$ cat src/rtl/ulx3s_pll_supervisor.sv
// ulx3s_pll_supervisor: ECP5 EHXPLLL lock supervisor and
// dynamic phase-step sequencer on the 25 MHz reference clock.

module ulx3s_pll_supervisor #(
   parameter int unsigned RST_CYCLES   = 16,
   parameter int unsigned LOCK_TIMEOUT = 65535,
   parameter int unsigned LOCK_STABLE  = 1024,
   parameter int unsigned PULSE_W      = 4,
   parameter int unsigned GAP          = 8
) (
   input  logic       clkin,
   input  logic       rst_n,
   input  logic       pll_locked,
   output logic       pll_rst,
   output logic       sys_rst_n,
   output logic [1:0] phasesel,
   output logic       phasedir,
   output logic       phasestep,
   output logic       phaseloadreg,
   input  logic       step_valid,
   output logic       step_ready,
   input  logic [1:0] step_sel,
   input  logic       step_dir,
   input  logic [3:0] step_n,
   output logic       step_done,
   output logic       step_err,
   output logic [7:0] retries,
   output logic       locked_ok
);

   typedef enum logic [2:0] {
      S_RESET_PLL,
      S_WAIT_LOCK,
      S_STABLE,
      S_RUN,
      S_STEP_SETUP,
      S_STEP_PULSE,
      S_STEP_GAP,
      S_STEP_LOAD
   } state_t;

   localparam logic [19:0] C_RST = 20'(RST_CYCLES - 1);
   localparam logic [19:0] C_TMO = 20'(LOCK_TIMEOUT - 1);
   localparam logic [19:0] C_STB = 20'(LOCK_STABLE - 1);
   localparam logic [19:0] C_PW  = 20'(PULSE_W - 1);
   localparam logic [19:0] C_GAP = 20'(GAP - 1);
   localparam logic [19:0] C_LD  = 20'(PULSE_W + GAP - 1);
   localparam logic [19:0] C_PWN = 20'(PULSE_W);

   state_t      r_state, w_state_nx;
   logic [19:0] r_cnt, w_cnt_nx;
   logic        r_sync1, r_sync2;
   logic        w_lock;
   logic [3:0]  r_rem, w_rem_nx;
   logic [1:0]  r_sel, w_sel_nx;
   logic        r_dir, w_dir_nx;
   logic [7:0]  r_retries, w_retries_nx;
   logic        w_done_nx, w_err_nx;
   logic        w_up, w_up_nx;
   logic        r_pll_rst, r_sys_rst_n, r_phasestep, r_phaseload;
   logic        r_ready, r_done, r_err, r_locked_ok;

   assign w_lock  = r_sync2;
   assign w_up    = (r_state inside {S_RUN, S_STEP_SETUP,
                     S_STEP_PULSE, S_STEP_GAP, S_STEP_LOAD});
   assign w_up_nx = (w_state_nx inside {S_RUN, S_STEP_SETUP,
                     S_STEP_PULSE, S_STEP_GAP, S_STEP_LOAD});

   // two-flop synchroniser for the asynchronous LOCK input
   always_ff @(posedge clkin or negedge rst_n) begin
      if (!rst_n) begin
         r_sync1 <= 1'b0;
         r_sync2 <= 1'b0;
      end else begin
         r_sync1 <= pll_locked;
         r_sync2 <= r_sync1;
      end
   end

   // state, counter and latched request registers
   always_ff @(posedge clkin or negedge rst_n) begin
      if (!rst_n) begin
         r_state   <= S_RESET_PLL;
         r_cnt     <= '0;
         r_rem     <= '0;
         r_sel     <= 2'd0;
         r_dir     <= 1'b1;
         r_retries <= '0;
      end else begin
         r_state   <= w_state_nx;
         r_cnt     <= w_cnt_nx;
         r_rem     <= w_rem_nx;
         r_sel     <= w_sel_nx;
         r_dir     <= w_dir_nx;
         r_retries <= w_retries_nx;
      end
   end

   // next-state logic; lock loss while up overrides everything
   always_comb begin
      w_state_nx   = r_state;
      w_cnt_nx     = r_cnt + 20'd1;
      w_rem_nx     = r_rem;
      w_sel_nx     = r_sel;
      w_dir_nx     = r_dir;
      w_retries_nx = r_retries;
      w_done_nx    = 1'b0;
      w_err_nx     = 1'b0;
      unique case (r_state)
         S_RESET_PLL: begin
            if (r_cnt == C_RST) begin
               w_state_nx = S_WAIT_LOCK;
               w_cnt_nx   = '0;
            end
         end
         S_WAIT_LOCK: begin
            if (w_lock) begin
               w_state_nx = S_STABLE;
               w_cnt_nx   = '0;
            end else if (r_cnt == C_TMO) begin
               w_state_nx = S_RESET_PLL;
               w_cnt_nx   = '0;
               if (r_retries != 8'hFF)
                  w_retries_nx = r_retries + 8'd1;
            end
         end
         S_STABLE: begin
            if (!w_lock) begin
               w_state_nx = S_WAIT_LOCK;
               w_cnt_nx   = '0;
            end else if (r_cnt == C_STB) begin
               w_state_nx = S_RUN;
               w_cnt_nx   = '0;
            end
         end
         S_RUN: begin
            w_cnt_nx = '0;
            if (step_valid && r_ready) begin
               w_sel_nx = step_sel;
               w_dir_nx = step_dir;
               if (step_n == 4'd0) begin
                  w_done_nx = 1'b1;
               end else begin
                  w_state_nx = S_STEP_SETUP;
                  w_rem_nx   = step_n;
               end
            end
         end
         S_STEP_SETUP: begin
            if (r_cnt == 20'd1) begin
               w_state_nx = S_STEP_PULSE;
               w_cnt_nx   = '0;
            end
         end
         S_STEP_PULSE: begin
            if (r_cnt == C_PW) begin
               w_state_nx = S_STEP_GAP;
               w_cnt_nx   = '0;
            end
         end
         S_STEP_GAP: begin
            if (r_cnt == C_GAP) begin
               w_cnt_nx   = '0;
               w_rem_nx   = r_rem - 4'd1;
               w_state_nx = (r_rem == 4'd1) ? S_STEP_LOAD
                                             : S_STEP_PULSE;
            end
         end
         S_STEP_LOAD: begin
            if (r_cnt == C_LD) begin
               w_state_nx = S_RUN;
               w_cnt_nx   = '0;
               w_done_nx  = 1'b1;
            end
         end
         default: begin
            w_state_nx = S_RESET_PLL;
            w_cnt_nx   = '0;
         end
      endcase
      if (w_up && !w_lock) begin
         w_state_nx = S_RESET_PLL;
         w_cnt_nx   = '0;
         w_rem_nx   = r_rem;
         w_sel_nx   = r_sel;
         w_dir_nx   = r_dir;
         w_done_nx  = (r_state != S_RUN);
         w_err_nx   = (r_state != S_RUN);
      end
   end

   // registered outputs derived from the upcoming state
   always_ff @(posedge clkin or negedge rst_n) begin
      if (!rst_n) begin
         r_pll_rst   <= 1'b1;
         r_sys_rst_n <= 1'b0;
         r_phasestep <= 1'b1;
         r_phaseload <= 1'b1;
         r_ready     <= 1'b0;
         r_done      <= 1'b0;
         r_err       <= 1'b0;
         r_locked_ok <= 1'b0;
      end else begin
         r_pll_rst   <= (w_state_nx == S_RESET_PLL);
         r_sys_rst_n <= w_up_nx;
         r_phasestep <= (w_state_nx != S_STEP_PULSE);
         r_phaseload <= !((w_state_nx == S_STEP_LOAD)
                          && (w_cnt_nx < C_PWN));
         r_ready     <= (w_state_nx == S_RUN);
         r_done      <= w_done_nx;
         r_err       <= w_err_nx;
         r_locked_ok <= w_up_nx;
      end
   end

   assign pll_rst      = r_pll_rst;
   assign sys_rst_n    = r_sys_rst_n;
   assign phasesel     = r_sel;
   assign phasedir     = r_dir;
   assign phasestep    = r_phasestep;
   assign phaseloadreg = r_phaseload;
   assign step_ready   = r_ready;
   assign step_done    = r_done;
   assign step_err     = r_err;
   assign retries      = r_retries;
   assign locked_ok    = r_locked_ok;

endmodule
$ cat config.mk
export PLATFORM = asap7
export DESIGN_NAME = ulx3s_pll_supervisor
export DESIGN_NICKNAME = d
export VERILOG_FILES = /design/src/rtl/ulx3s_pll_supervisor.sv
export SDC_FILE = /design/constraint.sdc
export NUM_CORES = 1
export LEC_CHECK = 0
export BUFFER_PORTS_ARGS = -buffer_cell BUFx2_ASAP7_75t_R
export CORE_MARGIN = 1.2
export CORE_UTILIZATION = 57
export CORNER = WC
export DETAILED_ROUTE_END_ITERATION = 8
export PLACE_DENSITY_LB_ADDON = 0.05
export SLEW_MARGIN = 20
export SYNTH_ARGS = -nofsm -noshare
export SYNTH_HDL_FRONTEND = slang
export SYNTH_SLANG_ARGS = --single-unit
export TNS_END_PERCENT = 10
$ cat constraint.sdc
# times in ps, capacitances in fF
create_clock -name clkin -period 800 [get_ports clkin]
set_clock_uncertainty 5 [all_clocks]
set_input_delay 120 -clock clkin [delete_from_list [all_inputs] [get_ports clkin]]
set_output_delay 120 -clock clkin [all_outputs]
set_load 5 [all_outputs]
==> summary.md <==
| Metric | Value |
|---|---|
| Outcome | finished clean |
| Synth top cells by count | 47 x DFFASRHQNx1, 38 x INVx1, 27 x AND3x1 |
| First-pass detailed-route iteration total | 4 |
| Starting Density | 59.2% |
| Overflow after GRT | 0 |
| Number of global-route vias before repair | 2,672 |
| Worst Hold Path Cells | 1 |
| GR peak layer | M2 |
| Fillers | 398 |
| Detailed placement HPWL | 563 µm |
| FF-to-FF path depth | 7 |
| Hold path endpoint | r_sync1$_DFF_PN0_ |
| Die height | 11.0 µm |
| Worst-Margin Slew | 226 ps |
| FF-to-FF End | phaseloadreg$_DFF_PN1_ |
| P&R area growth vs syn | 12.2% |
| Rows | 31 |
| Ys flop type | DFFASRHQNx1 |
| Worst EP arrival | 727 ps |
| TritonCTS Sinks | 47 |
| Final Hold Viols | 0 |
| Setup violators final | 0 |
| Cell at the root of the clock tree | BUFx2 |
| Area contributors post-synth | DFFASRHQNx1 42%, AND3x1 5.6%, AND2x2 5.0% |
| Netlist Area Pre-Place | 42.3 µm² |
| GR Util M2 | 16.8% |
| CP Launch Type | register |
| Final net count | 382 |
| Gate power share | 38.1% |
| Reg2Reg Setup Slack | 148 ps |
| Net Sw Power | 51.3 µW |
| Tcrit/Tclk final | 81.5% |
| Share of the synthesized area in the top cell type | 42.2% |
| Syn Area/Cell | 0.139 µm² |
| Pins Over Slew Limit | 0 |
| Netlist cell types | 33 |
| Leak | 528 nW |
| Ys async rst share | 100% |
| Antenna-violating nets left | 0 |
| Antenna Diode Count | 0 |
| Vias | 2,895 |
| GRT M3 Usage | 15.9% |
| Setup bufs post-CTS | 0 |
| Die width | 11.0 µm |
| Clock Tree Buf Depth | 2 |
| GPL Wtd Cong | 0.568 |
| Hold Buf Count CTS | 0 |
| CP max FO | 11 |
| Max Clk Rate | 1.53 GHz |
| Clk Latency, worst-skew pair | 85 ps |
| Tmin final | 652 ps |
| Worst min path class | in -> reg |
| Total routing usage reported by global routing | 7.45% |
| Final TNS setup | 0 ps |
| Critical R2R Launch | r_cnt[2]$_DFF_PN0_ |
| Synthesized flop and latch total | 47 |
| First-pass GRT wire length | 1220 µm |
| Worst setup path category | reg -> reg |
| Placed Instances | 426 |
| Post-Syn Instances | 304 |
| DRC | 0 |
| Final Non-Filler Cells | 433 |
| Largest net degree at the start of global routing | 32 |
| Die Area | 121 µm² |
| Layout cell share with drive strength beyond 1 | 27.5% |
| Power Density | 2800 nW/µm² |
| CTS tree | done |
| Sequential share of the synthesized area | 42.2% |
| Flop pwr share | 41.5% |
| M4 Use GR | 1.78% |
| Clock power frac | 20.4% |
| I/O pins | 30 |
| Clock H-tree levels | 2 |
| Vias per std cell | 6.69 |
| Final WL | 732 µm |
| Slew margin rel. | 29.3% |
| P_int | 81.0 µW |
| Final Util | 66.4% |
| Required time worst endpoint | 874 ps |
| Min-delay src | pll_locked |
| Yosys warns | 1 |
| RSZ-0062 raised after global routing | no |
| CTS buffer count | 5 |
| Sw frac | 38.6% |
| Cts repair resizes | 0 |
| Drt first-iter violations | 75 |
| WL/cell | 1.69 µm |
| Max-cap viol count | 0 |
| Crit path capture type | register |
| Top-count cell post-synth | DFFASRHQNx1 |
| CORE AREA | 71.4 µm² |
| Worst VDD drop | 0.963 mV |
| Count of input and output buffers | 29 |
| Cell taking the most area after synthesis | DFFASRHQNx1 |
| Reg clk slew, reported paths | 66 ps |
==> placed cells by master, fill, tap and decap left out, types with 3 or more instances in the layout <==
| cell type | count |
|---|---|
| DFFASRHQNx1 | 47 |
| TIEHIx1 | 47 |
| INVx1 | 38 |
| BUFx2 | 35 |
| AND3x1 | 27 |
| AND2x2 | 24 |
| OR3x1 | 15 |
| AO21x1 | 15 |
| NAND2x1 | 14 |
| OR4x1 | 13 |
| NOR2x1 | 12 |
| XOR2x2 | 10 |
| OA21x2 | 10 |
| OR2x2 | 8 |
| AND4x1 | 8 |
| XNOR2x2 | 8 |
| OR5x1 | 7 |
| AND5x1 | 6 |
| OAI21x1 | 6 |
| NOR3x1 | 3 |
| AOI21x1 | 3 |
==> metrics by stage <==
| step | hold slack [ps] | worst slack, ps | instance area, µm² | power (mW) |
|---|---|---|---|---|
| after detailed placement | 63.9 | 162 | 46.7 | 0.107 |
| after global placement | 64.1 | 173 | 46.7 | 0.106 |
| final | 20.4 | 148 | 47.4 | 0.133 |
| after global routing | 11.6 | 133 | 47.4 | 0.138 |
| after floorplan | 62.2 | 214 | 44.3 | 0.105 |
| after CTS | 18.0 | 152 | 47.4 | 0.133 |
==> registers in the layout, summed over array words and instances, names as in the netlist <==
name          count
retries           8
phasedir          1
phaseloadreg      1
phasesel          2
r_cnt            20
locked_ok         1
step_ready        1
r_sync2           1
r_sync1           1
r_state           3
phasestep         1
r_rem             4
step_done         1
step_err          1
pll_rst           1
==> logic make-up (layout without fill, tap and decap cells) <==
| kind of cell | count (synthesis) | count (layout) | share of synthesized area (%) |
|---|---|---|---|
| and+or+nand+nor | 138 | 138 | 30.9 |
| AOI/OAI and AO/OA | 46 | 46 | 12.5 |
| other | 1 | 47 | 0.104 |
| xor gates and xnor gates | 18 | 18 | 6.83 |
| buffers and inverters | 54 | 75 | 7.52 |
| DFF | 47 | 47 | 42.2 |
==> power groups by stage <==
stage	clock, mW	combinational, mW	sequential, mW
floorplan	0	0.0550	0.0496
global placement	0	0.0502	0.0562
detailed placement	0	0.0504	0.0564
CTS	0.0275	0.0507	0.0551
global route	0.0288	0.0533	0.0560
finish	0.0271	0.0506	0.0552
==> layer usage <==
metal  up-vias  routed length (µm)
M1        1131                   -
M2        1604                 276
M3         139                 386
M4          21                  54
M5           0                  14
M6           0                   0
M7           -                   0
==> worst max-delay path by stage <==
stage                     cells after the start  slack [ps]                     end                start
after floorplan                               9         214  phaseloadreg$_DFF_PN1_  r_cnt[10]$_DFF_PN0_
after global placement                        7         173  phaseloadreg$_DFF_PN1_   r_cnt[2]$_DFF_PN0_
after detailed placement                      7         162  phaseloadreg$_DFF_PN1_   r_cnt[2]$_DFF_PN0_
after CTS                                     7         152  phaseloadreg$_DFF_PN1_   r_cnt[2]$_DFF_PN0_
after global routing                          7         133  phaseloadreg$_DFF_PN1_   r_cnt[2]$_DFF_PN0_
final                                         7         148  phaseloadreg$_DFF_PN1_   r_cnt[2]$_DFF_PN0_
==> worst max-delay path, cell delays in order (launching register included) <==
cell and delay [ps]:
DFFASRHQNx1 147, OR5x1 116, OR2x2 74, OR5x1 87, XOR2x2 48, OR4x1 60, OA21x2 38, OR5x1 70
==> cell type report <==
| type | count | area, µm² | area share (%) |
|---|---|---|---|
| Inverter | 38 | 1.66 | 3.51 |
| Sequential cell | 47 | 17.8 | 37.6 |
| Clock inverter | 1 | 0.102 | 0.215 |
| Timing Repair Buffer | 30 | 2.19 | 4.61 |
| Clock buffer | 6 | 0.569 | 1.20 |
| Multi-Input combinational cell | 202 | 21.2 | 44.7 |
| Tie cell | 47 | 2.06 | 4.34 |
| Tap cell | 62 | 1.81 | 3.81 |
No activity file was read; power rests on OpenSTA's default activity.
